===== config.mk =====
export PLATFORM = asap7
export DESIGN_NAME = alu_mul_seq_flat
export DESIGN_NICKNAME = d
export VERILOG_FILES = /design/src/rtl/alu_mul_seq.sv /design/src/flat_wrapper.sv
export SDC_FILE = /design/constraint.sdc
export NUM_CORES = 1
export LEC_CHECK = 0
export BUFFER_PORTS_ARGS = -buffer_cell BUFx2_ASAP7_75t_R
export CORE_MARGIN = 3
export CORE_UTILIZATION = 57
export CORNER = WC
export DETAILED_ROUTE_END_ITERATION = 10
export PLACE_DENSITY = 0.85
export SLEW_MARGIN = 40
export SYNTH_ARGS = -nofsm -noshare
export SYNTH_HDL_FRONTEND = slang
export SYNTH_SLANG_ARGS = --single-unit

===== constraint.sdc =====
# times in ps, capacitances in fF
create_clock -name CLK -period 570 [get_ports CLK]
set_input_delay 114 -clock CLK [delete_from_list [all_inputs] [get_ports CLK]]
set_output_delay 114 -clock CLK [all_outputs]
set_load 2 [all_outputs]

===== src/rtl/alu_mul_seq.sv =====
// Sequential shift-add multiplier that borrows the shared combinational ALU
// for every add and shift, one ALU operation per cycle, returning the low word.

package alu_pkg;
    typedef logic [31:0] word_t;

    typedef enum logic [3:0] {
        ALU_ADD = 4'd0,
        ALU_SUB = 4'd1,
        ALU_AND = 4'd2,
        ALU_OR  = 4'd3,
        ALU_XOR = 4'd4,
        ALU_SLL = 4'd5,
        ALU_SRL = 4'd6,
        ALU_SRA = 4'd7
    } alu_op_t;

    typedef struct packed {
        logic zero;
        logic neg;
        logic carry;
        logic ovf;
    } alu_flags_t;
endpackage

interface alu_if;
    import alu_pkg::*;

    word_t      port_a;
    word_t      port_b;
    alu_op_t    opcode;
    word_t      port_o;
    alu_flags_t flags;

    // tb: the side that issues operations; alu: the combinational ALU itself
    modport tb  (output port_a, port_b, opcode, input  port_o, flags);
    modport alu (input  port_a, port_b, opcode, output port_o, flags);
endinterface

module alu_mul_seq
    import alu_pkg::*;
#(
    parameter int ITER_MAX = 32
) (
    input  logic  CLK,
    input  logic  RST,
    input  logic  start,
    input  word_t multiplicand,
    input  word_t multiplier,
    output logic  busy,
    output logic  done,
    output word_t product,
    alu_if.tb     aluif
);

    typedef enum logic [1:0] {
        S_IDLE  = 2'd0,
        S_ADD   = 2'd1,
        S_SHIFT = 2'd2,
        S_DONE  = 2'd3
    } state_t;

    state_t     state_q, state_d;
    word_t      acc_q, acc_d;
    word_t      mc_q, mc_d;
    word_t      mp_q, mp_d;
    logic [5:0] cnt_q, cnt_d;
    word_t      product_q, product_d;
    logic       busy_q, busy_d;
    logic       done_q, done_d;
    word_t      mp_shr;

    logic unused_flags;
    assign unused_flags = ^aluif.flags;

    assign mp_shr = mp_q >> 1;

    // ALU drive depends only on registered state, so the ALU result can be
    // consumed in the same cycle without a combinational loop through it.
    always_comb begin
        aluif.opcode = ALU_ADD;
        aluif.port_a = '0;
        aluif.port_b = '0;
        case (state_q)
            S_ADD: begin
                aluif.opcode = ALU_ADD;
                aluif.port_a = acc_q;
                aluif.port_b = mc_q;
            end
            S_SHIFT: begin
                aluif.opcode = ALU_SLL;
                aluif.port_a = mc_q;
                aluif.port_b = 32'd1;
            end
            default: begin
                aluif.opcode = ALU_ADD;
                aluif.port_a = '0;
                aluif.port_b = '0;
            end
        endcase
    end

    always_comb begin
        state_d   = state_q;
        acc_d     = acc_q;
        mc_d      = mc_q;
        mp_d      = mp_q;
        cnt_d     = cnt_q;
        product_d = product_q;
        busy_d    = (state_q != S_IDLE);
        done_d    = (state_q == S_DONE);
        case (state_q)
            S_IDLE: begin
                if (start) begin
                    acc_d   = '0;
                    mc_d    = multiplicand;
                    mp_d    = multiplier;
                    cnt_d   = '0;
                    state_d = (multiplier != '0) ? S_ADD : S_DONE;
                end
            end
            S_ADD: begin
                if (mp_q[0]) begin
                    acc_d = aluif.port_o;
                end
                state_d = S_SHIFT;
            end
            S_SHIFT: begin
                mc_d  = aluif.port_o;
                mp_d  = mp_shr;
                cnt_d = cnt_q + 6'd1;
                // Stop as soon as no set multiplier bits remain.
                if ((mp_shr == '0) || (cnt_q == 6'(ITER_MAX - 1))) begin
                    state_d = S_DONE;
                end else begin
                    state_d = S_ADD;
                end
            end
            S_DONE: begin
                product_d = acc_q;
                state_d   = S_IDLE;
            end
            default: begin
                state_d = S_IDLE;
            end
        endcase
    end

    always_ff @(posedge CLK) begin
        if (RST) begin
            state_q   <= S_IDLE;
            acc_q     <= '0;
            mc_q      <= '0;
            mp_q      <= '0;
            cnt_q     <= '0;
            product_q <= '0;
            busy_q    <= 1'b0;
            done_q    <= 1'b0;
        end else begin
            state_q   <= state_d;
            acc_q     <= acc_d;
            mc_q      <= mc_d;
            mp_q      <= mp_d;
            cnt_q     <= cnt_d;
            product_q <= product_d;
            busy_q    <= busy_d;
            done_q    <= done_d;
        end
    end

    assign busy    = busy_q;
    assign done    = done_q;
    assign product = product_q;

endmodule


===== src/flat_wrapper.sv =====
// flat-port wrapper written by rule: the top's interface ports become plain ports
module alu_mul_seq_flat import alu_pkg::*;
#(
    parameter int ITER_MAX = 32
)
  (CLK, RST, start, multiplicand, multiplier, busy, done, product, aluif_port_a, aluif_port_b, aluif_opcode, aluif_port_o, aluif_flags);
  alu_if aluif_i ();
  input  logic CLK;
  input  logic RST;
  input  logic start;
  input  word_t multiplicand;
  input  word_t multiplier;
  output logic busy;
  output logic done;
  output word_t product;
  output wire logic [$bits(aluif_i.port_a)-1:0] aluif_port_a;
  output wire logic [$bits(aluif_i.port_b)-1:0] aluif_port_b;
  output wire logic [$bits(aluif_i.opcode)-1:0] aluif_opcode;
  input wire logic [$bits(aluif_i.port_o)-1:0] aluif_port_o;
  input wire logic [$bits(aluif_i.flags)-1:0] aluif_flags;
  assign aluif_port_a = aluif_i.port_a;
  assign aluif_port_b = aluif_i.port_b;
  assign aluif_opcode = aluif_i.opcode;
  assign aluif_i.port_o = aluif_port_o;
  assign aluif_i.flags = aluif_flags;
  alu_mul_seq #(.ITER_MAX(ITER_MAX)) u_core (.CLK(CLK), .RST(RST), .start(start), .multiplicand(multiplicand), .multiplier(multiplier), .busy(busy), .done(done), .product(product), .aluif(aluif_i));
endmodule

After elaboration in Yosys (flattened, before gate mapping)
Cells that the tools add are included.

Bits in registers: 138. Latch bits: 0. RAM bits: 0. Memory bits (read-only): 0. Word-level logic and storage cells: 40. Memories kept: 0.

Add/sub/neg operators: 1. $mul: 0. Divide/modulo/power cells: 0. Order comparisons: 0. Eq/ne operators: 6. Shifts and indexed selects: 0. Multiplexer cells: 16. Bitwise gates (word level): 0. Reduce and logical (&&, ||, !) cells: 9.

Operator list (number): $pmux W32 S2 (5); $mux W32 (4); $logic_not A32 Y1 (1); $reduce_bool A32 Y1 (1); $pmux W6 S2 (1); $pmux W2 S4 (1); $add A6 B1 Y6 const B (1); $eq A6 B5 Y1 const B (1); $mux W2 (3); $mux W6 (1); $reduce_bool A2 Y1 (3); $eq A2 B2 Y1 const B (2); $mux W3 (1); $reduce_and A3 Y1 (1); $eq A2 B1 Y1 const B (1); $logic_not A2 Y1 (1); $ne A2 B1 Y1 const B (1); $ne A2 B2 Y1 const B (1); $reduce_and A2 Y1 (1); $logic_or A1 B1 Y1 (1).

Depth between registers and ports, before layout
Gate-level depths: netlist of run 1.

Depth after elaboration: 4. Gate-level depth with buffers: 8. Gate-level depth less buffers: 6.

Worst setup path before layout of run 1
OpenSTA, ideal clock, no wires.

Path type: reg-to-output. Start point: register u_core.state_q[1]. End point: output aluif_port_a[22]. Arrival: 312.0 ps. Required time: 456.0 ps. Path slack: 144.0 ps. Stages on the path, launching flop included: 9. Cell sequence: DFFHQNx1 -> BUFx6f -> INVx4 -> NAND2x2 -> BUFx12f -> BUFx12f -> BUFx12f -> BUFx3 -> OAI22x1.

Longest elaborated chain between the ends: 2. Elaborated cells on any way between the ends: 3. Classes of those cells: 2 x eq/ne; 1 x mux.

Ends and longest elaborated chain: start: declaration (RTL line alu_mul_seq.sv:63) `state_t state_q, state_d;`; start signal: assignment (RTL line alu_mul_seq.sv:160) `state_q <= state_d;`; $eq A2 B2 Y1 or $eq A2 B1 Y1 (tied branches) (RTL line alu_mul_seq.sv:84) `case (state_q)`; $pmux W32 S2 (*) (RTL line alu_mul_seq.sv:84); end: declaration (RTL line flat_wrapper.sv:16) `output wire logic [$bits(aluif_i.port_a)-1:0] aluif_port_a;`.

Every way passes the cells marked *; elsewhere a longest branch is shown, timed or not.

Final worst setup path of run 1
Start point: register u_core.state_q[1]. End point: output aluif_port_a[6].

Same word-level chain as after synthesis.

==> metrics.md, run 1 <==
| Metric | Value |
|---|---|
| Sequential cell fraction of total power | a little under half |
| Setup ws final | -0.226 ps |
| Outcome | finished with violations |
| Final WL | about 2.6 mm |
| I/O pin count | a little over 200 |
| Max-cap check violation count | 0 |
| Filler Cells Inserted | roughly 910 |
| Sw Share | between 20% and 30% |
| Setup TNS | -0.226 ps |
| Mapped Area | roughly 110 um2 |
| CP peak stage delay | 102 ps |
| Maximum vdd drop | roughly 0.0020 V |
| GP Congestion | around 0.55 |
| Cell Pwr Density | 4650 nW/um2 |
| Flop-to-flop setup slack | 121 ps |
| Total CTS buffers | 17 |
| Ant. Diodes | 0 |
| Post-synth top area cell | DFFHQNx1 |
| Worst r2r path cells | 7 |
| Root Buffer | BUFx4 |
| Combinational fraction of design power | 17.9% |
| Post-synth top flop | DFFHQNx1 |
| Critical Path Stages | 6 |
| RR Endpoint | u_core.mp_q[18] |
| Fin crit share | 100% |
| Final setup fails | 1 |
| Register area share after synthesis | between 30 and 40% |
| Total Power | slightly below 0.6 mW |
| Arrival time worst endpoint | about 460 ps |
| Yosys top cell area share | between 30 and 40% |
| Area of the multi-input gates | ~53 um2 |
| Hpwl dp | just under 2 mm |
| DRC violations left | 0 |
| Pleak | 1580 nW |
| Slowest cell on crit path | DFFHQNx2 |
| Clock Latency Late Sink | 125 ps |
| Top cells by area, synth | DFFHQNx1 38%, OA211x2 10%, AOI211x1 10% |
| Clock skew | roughly 11 ps |
| First-pass GRT wire length | roughly 3.9 mm |
| Fin crit period | roughly 570 ps |
| Area Growth Syn to Fin | 16.6% |
| Internal Pwr Total | 0.417 mW |
| TritonCTS clock tree | done |
| RSZ-0062 raised after global routing | yes |
| H-tree depth | 4 |
| M4 wire len | 324 um |
| Number of port buffers | around 200 |
| Synth warnings | 1 |
| Worst hold path startpoint | RST |
| FP Rows | just under 50 |
| Final Hold Viols | 0 |
| Worst Hold Path EP | u_core.mp_q[7] |
| DR iter-0 viols | around 220 |
| Worst slew pin tran | approximately 190 ps |
| Critical path peak fanout | 48 |
| Wire per inst | approximately 2.5 um |
| Synth async-reset ratio | 0% |
| Crit path cell chain | BUFx6f, INVx4, NAND2x2, BUFx10, OAI22x1, BUFx2 |
| Cell with the most instances after synthesis | DFFHQNx1 |
| Top delay family on crit path | buffers and inverters |
| CTS clk-pin slew, worst paths | ~22 ps |
| Via count | approximately 7.7k |
| Net load switching power | roughly 0.16 mW |
| FMAX | 1.75 GHz |
| Clk sinks | between 100 and 150 |
| Nets | around 1.0k |
| Syn Area/Cell | 0.133 um2 |
| Hold buffers post-CTS | 0 |
| Starting Density | 59.1% |
| R2r startpoint | u_core.state_q[0] |
| Post-Syn Instances | 801 |
| Largest net degree at the start of global routing | 66 |
| M3 Wirelength | roughly 1.1 mm |
| Register area | a little over 40 um2 |
| Vert. Die Dim | just under 20 um |
| Critical path buffer and inverter count | 4 |
| Pins Over Slew Limit | 0 |
| Pre-antenna DRT Iters | 4 |
| Core box area | between 150 and 200 um2 |
| CTS Buffer Depth | 2 |
| Vias/cell | 7.27 |
| Post-route ant nets | 0 |
| Crit path capture type | output pin |
| Total GRT Usage | around 8% |
| CP Class | reg -> out |
| FF+latch count, synth | ~140 |
| Share of post-route cells with drive strength above 1 | approximately 43% |
| Hold WC Path Type | in -> reg |
| Failing checks | negative setup slack |
| WL M2 | a little over 900 um |
| Number of global-route vias before repair | 7159 |
| Die width | 19.7 um |
| Slew HR | a little over two fifths |
| Critical Path RT | ~460 ps |
| Hold path cells | 2 |
| Startpoint Class | flip-flop |
| Distinct cell type count of the synthesized netlist | 30 |
| GRT overflow | 0 |
| Commonest cells post-synth | 138 x DFFHQNx1, 97 x NAND2x1, 95 x OA211x2, 76 x INVx1, 74 x BUFx2 |
| Clk pwr share | about 37% |
| Die area | 387 um2 |
[through the flow]
stage | setup WS, ps | hold WS, ps | cells | util, % | instance area [um2]
6_report | -0.226 | 35.1 | 1053 | 68.9 | 124
5_1_grt | -14.6 | 31.5 | 1053 | 68.9 | 124
4_1_cts | -2.45 | 35.5 | 1041 | 67.5 | 122
3_5_place_dp | 81.0 | 87.3 | 1009 | 64.7 | 116
3_3_place_gp | 86.0 | 87.1 | 1007 | 64.5 | 116
2_1_floorplan | 144 | 84.1 | 802 | - | 106
[per-layer routing]
layer | global-route usage, % | up-vias | part of all wire [%]
M5 | 4.75 | 0 | 9.7
M3 | 13.6 | 443 | 42
M2 | 15.7 | 4055 | 35
M1 | - | 3033 | -
M4 | 4.56 | 123 | 12
M7 | 0 | - | 0
M6 | 0 | 0 | 0
[layout by cell type, fill, tap and decap left out, types with 9 or more instances in the layout]
cell type / netlist / final
AO21x1: 10 / 9
AOI211x1: 62 / 62
BUFx10: 0 / 18
BUFx2: 74 / 205
BUFx6f: 12 / 9
DFFHQNx1: 138 / 136
INVx1: 76 / 75
NAND2x1: 97 / 96
NOR2x1: 68 / 68
OA211x2: 95 / 95
OA21x2: 35 / 35
OAI22x1: 32 / 32
OR3x1: 35 / 35
[area by class of cell]
type / instances / area share (%)
multi-input cells: 475 / 42.8
flip-flops and latches: 138 / 32.5
repair buffers: 230 / 15.6
clock buffers: 21 / 3.31
inverters: 79 / 2.86
well taps: 98 / 2.30
clock inverters: 10 / 0.635
tie cells: 2 / 0.0705
[registers in the layout, indices dropped and copies added (netlist names)]
register / cells
u_core.mp_q: 32
u_core.acc_q: 32
u_core.busy: 1
u_core.product: 32
u_core.cnt_q: 6
u_core.mc_q: 32
u_core.done: 1
u_core.state_q: 2
[power groups by stage]
stage / sequential, mW / clock, mW / combinational (mW)
4_1_cts: 0.261 / 0.214 / 0.0992
2_1_floorplan: 0.266 / 0 / 0.0805
5_1_grt: 0.262 / 0.222 / 0.109
3_5_place_dp: 0.268 / 0 / 0.0983
3_3_place_gp: 0.268 / 0 / 0.0967
6_report: 0.261 / 0.213 / 0.103
[worst max-delay path by stage]
stage                      startpoint                to  slack (ps)
global placement    u_core.state_q[0]   aluif_port_a[9]          86
CTS                 u_core.state_q[0]  aluif_port_a[29]          -2
detailed placement  u_core.state_q[0]   aluif_port_a[6]          81
finish              u_core.state_q[1]   aluif_port_a[6]        -0.2
global route        u_core.state_q[1]  aluif_port_a[29]         -15
floorplan           u_core.state_q[1]  aluif_port_a[22]         144
[kinds of logic after synthesis]
| family | after synthesis | share of synthesized area [%] |
|---|---|---|
| other | 1 | 0.0411 |
| AND/OR/NAND/NOR | 230 | 19.4 |
| buffers and inverters | 187 | 12.4 |
| AO/OA/AOI/OAI | 245 | 30.4 |
| flip-flops | 138 | 37.8 |
[repair_timing]
action,4_1_cts,5_1_grt
setup buffers,1,5
endpoints found under the setup margin,64,64
resized for setup,9,13
gates cloned,0,1
Power figures use the tool's default switching activity.
==> inputs of run 2 (changes only) <==
--- a/config.mk
+++ b/config.mk
@@ -10,6 +10,7 @@
 export CORE_UTILIZATION = 57
 export CORNER = WC
 export DETAILED_ROUTE_END_ITERATION = 10
+export MAX_ROUTING_LAYER = M5
 export PLACE_DENSITY = 0.85
 export SLEW_MARGIN = 40
 export SYNTH_ARGS = -nofsm -noshare
==> run 2 against run 1 <==
The flow now finishes without violations. Die area stayed put. Global-route usage is 2.6 points higher. Critical path depth is 1 lower. Clock skew is 2.8 ps lower. Sequential share of layout area is 0.061 points lower. Critical path type unchanged. Largest cell class unchanged. Hold slack better by 1.3 ps. Sequential cell count stayed put. Clock power is 18% higher. Sequential power hardly changed. Register-to-register slack worse by 42 ps. First-iteration DRC count is 31% higher.
==> metrics.md, run 2 (same netlist as run 1, synthesis figures left out) <==
| Metric | Value |
|---|---|
| Number of port buffers | 198 (unchanged) |
| Die area | 387 um2 (unchanged) |
| Combinational fraction of design power | 16.5% (-1.4 points) |
| WL M2 | 949 um (+2.7%) |
| Hold WC Path Type | in -> reg |
| Final setup fails | 0 (-1) |
| Startpoint Class | flip-flop |
| Clk pwr share | 41.0% (+4.0 points) |
| Total GRT Usage | 10.4% (+2.6 points) |
| Internal Pwr Total | 0.448 mW (+7.5%) |
| Clock skew | 8.33 ps (-2.77 ps) |
| Total Power | 0.613 mW (+6.2%) |
| Area of the multi-input gates | 53.1 um2 (unchanged) |
| First-pass GRT wire length | 3.90 mm (+0.96%) |
| Final Hold Viols | 0 (unchanged) |
| M3 Wirelength | 1.15 mm (+4.0%) |
| Net load switching power | 0.164 mW (+3.0%) |
| Hold path cells | 2 (unchanged) |
| Share of post-route cells with drive strength above 1 | 42.8% (unchanged) |
| Vert. Die Dim | 19.7 um (unchanged) |
| H-tree depth | 4 (unchanged) |
| Root Buffer | BUFx4 |
| Setup TNS | 0 ps (+0.226 ps) |
| Max-cap check violation count | 0 (unchanged) |
| Maximum vdd drop | 0.00212 V (+8.1%) |
| Area of placed instances | 117 um2 (about the same) |
| FMAX | 1.80 GHz (+2.9%) |
| Number of global-route vias before repair | 7097 (-0.87%) |
| Hpwl dp | 1.96 mm (+1.4%) |
| CP Class | reg -> out |
| Sequential cell fraction of total power | 42.5% (-2.7 points) |
| Area Growth Syn to Fin | 16.8% |
| Critical Path RT | 456 ps (about the same) |
| Starting Density | 59.1% (unchanged) |
| Most frequent cells in the layout | 207 x BUFx2, 136 x DFFHQNx1, 96 x NAND2x1 |
| I/O pin count | 205 (unchanged) |
| Crit path capture type | output pin |
| Final WL | 2.63 mm (+0.81%) |
| Total CTS buffers | 17 (unchanged) |
| TritonCTS clock tree | done |
| Via count | 7692 (+0.50%) |
| Wire per inst | 2.49 um (+0.81%) |
| FP Rows | 49 (unchanged) |
| M4 wire len | 307 um (-5.2%) |
| Finished Cell Area | 124 um2 (+0.19%) |
| Outcome | finished, final reports clean |
| Filler Cells Inserted | 958 (+5.0%) |
| CTS clk-pin slew, worst paths | 24 ps (+2 ps) |
| GRT overflow | 0 (unchanged) |
| Crit path cell chain | INVx4, NAND2x2, BUFx10, OAI22x1, BUFx2 |
| Clk sinks | 138 (unchanged) |
| Fin crit period | 554 ps (-16.2 ps) |
| CP peak stage delay | 115 ps (+13 ps) |
| DRC violations left | 0 (unchanged) |
| Clock Latency Late Sink | 124 ps (about the same) |
| Largest net degree at the start of global routing | 49 (-26%) |
| Pins Over Slew Limit | 0 (unchanged) |
| Cell Pwr Density | 4940 nW/um2 (+6.0%) |
| Nets | 1045 (-0.096%) |
| Die width | 19.7 um (unchanged) |
| Core box area | 180 um2 (unchanged) |
| RSZ-0062 raised after global routing | yes |
| Pleak | 1560 nW (-1.3%) |
| Pre-antenna DRT Iters | 4 (unchanged) |
| Final Core Density | 69.0% (+0.13 points) |
| Worst slew pin tran | 185 ps (-1.41 ps) |
| CTS Buffer Depth | 2 (unchanged) |
| Slowest cell on crit path | DFFHQNx2 |
| Sw Share | 26.7% (-0.85 points) |
| Hold buffers post-CTS | 0 (unchanged) |
| Ant. Diodes | 0 (unchanged) |
| GP Congestion | 0.580 (+5.5%) |
| Post-route ant nets | 0 (unchanged) |
| DR iter-0 viols | 281 (+31%) |
| Arrival time worst endpoint | 440 ps (-16 ps) |
| Most common cell after layout, fill and taps aside | BUFx2 |
| Worst r2r path cells | 10 (+3) |
| Slew HR | 42.2% (+0.44 points) |
| Vias/cell | 7.30 (+0.50%) |
| Fin crit share | 97.2% (-2.8 points) |
| Critical path peak fanout | 48 (unchanged) |
| Register area | 40.3 um2 (unchanged) |
[run 2: changes by cell type in the layout (fill, tap and decap cells not counted), sizes merged]
cell     change
CKINVDC      +2
INV          -4
BUF          +2
[run 2: cell type report]
class | count | area share [%]
flip-flops and latches | 138 | 32.4
inverters | 79 | 2.85
well taps | 98 | 2.30
clock buffers | 24 | 4.16
repair buffers | 229 | 14.6
multi-input cells | 475 | 42.7
tie cells | 2 | 0.0704
clock inverters | 8 | 0.938
[run 2: through the flow]
step / worst slack, ps / cells / hold slack (ps)
4_1_cts: -3.86 / 1045 / 33.6
6_report: 15.9 / 1053 / 36.4
5_1_grt: -1.49 / 1053 / 29.8
3_3_place_gp: 82.5 / 1008 / 87.1
3_5_place_dp: 80.4 / 1010 / 87.8
2_1_floorplan: 144 / 802 / 84.1
[run 2: final timing paths]
| path | startpoint | to | slack (ps) |
|---|---|---|---|
| hold / removal | RST | u_core.mp_q[8] | 36 |
| setup / recovery | u_core.state_q[1] | aluif_port_a[8] | 16 |
| setup reg to reg | u_core.state_q[0] | u_core.acc_q[2] | 79 |
| hold reg to reg | u_core.mp_q[0] | u_core.mp_q[0] | 89 |
[run 2: power groups by stage]
stage,registers [mW],clock network (mW),logic (mW)
2_1_floorplan,0.266,0,0.0805
3_3_place_gp,0.268,0,0.0965
3_5_place_dp,0.268,0,0.0983
4_1_cts,0.261,0.252,0.100
5_1_grt,0.262,0.261,0.107
6_report,0.261,0.251,0.101
[run 2: routing by layer]
layer / share of wire [%] / vias to the layer above / GRT usage (%)
M4: 12 / 131 / 3.94
M5: 8.4 / 0 / 4.15
M3: 44 / 446 / 14.6
M1: - / 3032 / -
M2: 36 / 4083 / 16.5
M6: 0 / 0 / -
M7: 0 / - / -
[run 2: timing repair]
| item | in CTS | in global routing |
|---|---|---|
| endpoints found under the hold margin | 0 | 0 |
| gates cloned | 1 | 0 |
| resized for setup | 12 | 5 |
| setup buffers | 2 | 4 |
| endpoints found under the setup margin | 64 | 64 |
[run 2: worst max-delay path, delay by kind of cell, from the launching register on]
family	cells	cell delay, ps
AND/OR/NAND/NOR	1	28
buffers and inverters	3	130
flip-flops	1	115
AO/OA/AOI/OAI	1	30
==> inputs of run 3 (changes only) <==
--- a/config.mk
+++ b/config.mk
@@ -5,13 +5,13 @@
 export SDC_FILE = /design/constraint.sdc
 export NUM_CORES = 1
 export LEC_CHECK = 0
-export BUFFER_PORTS_ARGS = -buffer_cell BUFx2_ASAP7_75t_R
 export CORE_MARGIN = 3
 export CORE_UTILIZATION = 57
 export CORNER = WC
 export DETAILED_ROUTE_END_ITERATION = 10
+export DONT_BUFFER_PORTS = 1
 export MAX_ROUTING_LAYER = M5
-export PLACE_DENSITY = 0.85
+export PLACE_DENSITY = 0.75
 export SLEW_MARGIN = 40
 export SYNTH_ARGS = -nofsm -noshare
 export SYNTH_HDL_FRONTEND = slang
==> run 3 against run 2 <==
Critical path depth unchanged. Clock-buffer cell count increased by 1. First-iteration DRC count decreased by 17%. Hold slack got worse by 27 ps. Routed wire length increased by 3.3%. Fmax decreased by 1.6%. Combinational power decreased by 12%. Cell area decreased by 10%. Final cell count decreased by 18%. Non-clock buffer count decreased by 190. Die area unchanged. Clock skew about the same. Critical path type unchanged. Critical endpoint unchanged.
==> metrics.md, run 3 (same netlist as run 1, synthesis figures left out) <==
| Metric | Value |
|---|---|
| Outcome | finished, final reports clean |
| Total Power | 0.625 mW (+1.9%) |
| Core box area | 180 um2 (unchanged) |
| Total CTS buffers | 17 (unchanged) |
| Final WL | 2.71 mm (+3.3%) |
| Final Hold Viols | 0 (unchanged) |
| Largest net degree at the start of global routing | 80 (+63%) |
| Via count | 7158 (-6.9%) |
| Crit path capture type | output pin |
| Arrival time worst endpoint | 449 ps (+9 ps) |
| Nets | 856 (-18%) |
| Clock Latency Late Sink | 123 ps (about the same) |
| Worst r2r path cells | 6 (-4) |
| WL M2 | 945 um (-0.42%) |
| Number of cells after detailed placement | 812 (-20%) |
| FP Rows | 49 (unchanged) |
| Cell Pwr Density | 5590 nW/um2 (+13%) |
| Most frequent cells in the layout | 137 x DFFHQNx1, 97 x NAND2x1, 95 x OA211x2 |
| Hpwl dp | 1.91 mm (-3.0%) |
| Number of port buffers | 0 (-100%) |
| Final cell count without fillers | 864 (-18%) |
| Post-route ant nets | 0 (unchanged) |
| Critical path peak fanout | 37 (-23%) |
| Setup ws final | 6.88 ps (-9.05 ps) |
| Startpoint Class | flip-flop |
| Dpl ws | 78.9 ps (-1.44 ps) |
| Die area | 387 um2 (unchanged) |
| Max-cap check violation count | 0 (unchanged) |
| Fin crit period | 563 ps (+9.05 ps) |
| Pleak | 1340 nW (-15%) |
| CP Class | reg -> out |
| FMAX | 1.78 GHz (-1.6%) |
| Ant. Diodes | 0 (unchanged) |
| Clk sinks | 138 (unchanged) |
| Clock skew | 8.36 ps (+0.0359 ps) |
| I/O pin count | 205 (unchanged) |
| GP Congestion | 0.610 (+5.1%) |
| Fin crit share | 98.8% (+1.6 points) |
| Pins Over Slew Limit | 0 (unchanged) |
| Wire per inst | 3.14 um (+26%) |
| TritonCTS clock tree | done |
| Slew HR | 42.1% (-0.12 points) |
| M4 wire len | 345 um (+12%) |
| M3 Wirelength | 1.16 mm (+1.3%) |
| GRT overflow | 0 (unchanged) |
| DRC violations left | 0 (unchanged) |
| CTS clk-pin slew, worst paths | 24 ps (about the same) |
| Final setup fails | 0 (unchanged) |
| Pre-antenna DRT Iters | 4 (unchanged) |
| CTS Buffer Depth | 2 (unchanged) |
| Min Hold Slack | 9.52 ps (-26.9 ps) |
| Filler Cells Inserted | 898 (-6.3%) |
| Critical Path RT | 456 ps (about the same) |
| Die width | 19.7 um (unchanged) |
| Vias/cell | 8.28 (+13%) |
| H-tree depth | 4 (unchanged) |
| Total GRT Usage | 10.4% (+0.014 points) |
| Starting Density | 59.1% (unchanged) |
| DR iter-0 viols | 233 (-17%) |
| Maximum vdd drop | 0.00274 V (+29%) |
| Worst slew pin tran | 185 ps (+0.375 ps) |
| Number of global-route vias before repair | 6617 (-6.8%) |
| Setup TNS | 0 ps (unchanged) |
| Root Buffer | BUFx4 |
| Vert. Die Dim | 19.7 um (unchanged) |
| RSZ-0062 raised after global routing | yes |
| Share of post-route cells with drive strength above 1 | 28.3% (-14 points) |
| Most common cell after layout, fill and taps aside | DFFHQNx1 |
| Area Growth Syn to Fin | 5.11% |
| Hold path cells | 2 (unchanged) |
| First-pass GRT wire length | 3.85 mm (-1.3%) |
| Hold WC Path Type | in -> reg |
## run 3: changes by cell type in the layout (fill, tap and decap cells not counted), moves of 3 or more
cell	delta
BUFx5	-4
BUFx16f	+3
INVx6	+4
BUFx8	+4
BUFx24	+3
BUFx3	+4
BUFx2	-195
INVx5	-3
BUFx10	-3
## run 3: per-stage QoR
stage          cell area (um2)  utilization (%)
2_1_floorplan              106                -
3_3_place_gp               101             56.4
3_5_place_dp               102             56.6
4_1_cts                    109             60.6
5_1_grt                    112             62.1
6_report                   112             62.1
## run 3: routing by layer
| metal | part of all wire (%) | GRT usage (%) | up-vias |
|---|---|---|---|
| M4 | 13 | 4.33 | 142 |
| M6 | 0 | - | 0 |
| M2 | 35 | 15.8 | 3861 |
| M3 | 43 | 14.4 | 500 |
| M5 | 9.5 | 4.89 | 0 |
| M7 | 0 | - | - |
| M1 | - | - | 2655 |
## run 3: area by class of cell
class	count	area (um2)	area share, %
Tap cell	98	2.86	2.55
Clock inverter	7	0.685	0.613
Clock buffer	25	5.90	5.28
Sequential cell	138	40.3	36.0
Timing Repair Buffer	39	5.39	4.82
Multi-Input combinational cell	476	53.1	47.5
Inverter	79	3.53	3.15
Tie cell	2	0.0875	0.0782
## run 3: path summary, 6_finish.rpt
kind	startpoint	to	slack [ps]
worst min-delay path	RST	u_core.state_q[0]	10
worst min register to register	u_core.mp_q[0]	u_core.mp_q[0]	89
worst max-delay path	u_core.state_q[1]	aluif_port_a[8]	7
worst max register to register	u_core.state_q[1]	u_core.mc_q[10]	122
## run 3: repair_timing
| item | in CTS | in global routing |
|---|---|---|
| endpoints found under the setup margin | 62 | 61 |
| gates cloned | 0 | 4 |
| setup buffers | 0 | 8 |
| hold buffers | 4 | 0 |
| endpoints found under the hold margin | 46 | 0 |
| pin swaps | 1 | 4 |
## run 3: report_power, final
part / internal [mW] / switching [mW] / leakage, nW / total (mW)
clock: 0.179 / 0.0961 / 137 / 0.276
sequential: 0.246 / 0.0141 / 370 / 0.261
combinational: 0.0373 / 0.0504 / 829 / 0.0885
## run 3: critical path, stage by stage (launching register included)
cell      delay, ps
DFFHQNx2        120
INVx4            23
NAND2x2          22
BUFx10           49
BUFx16f          52
OAI22x1          37
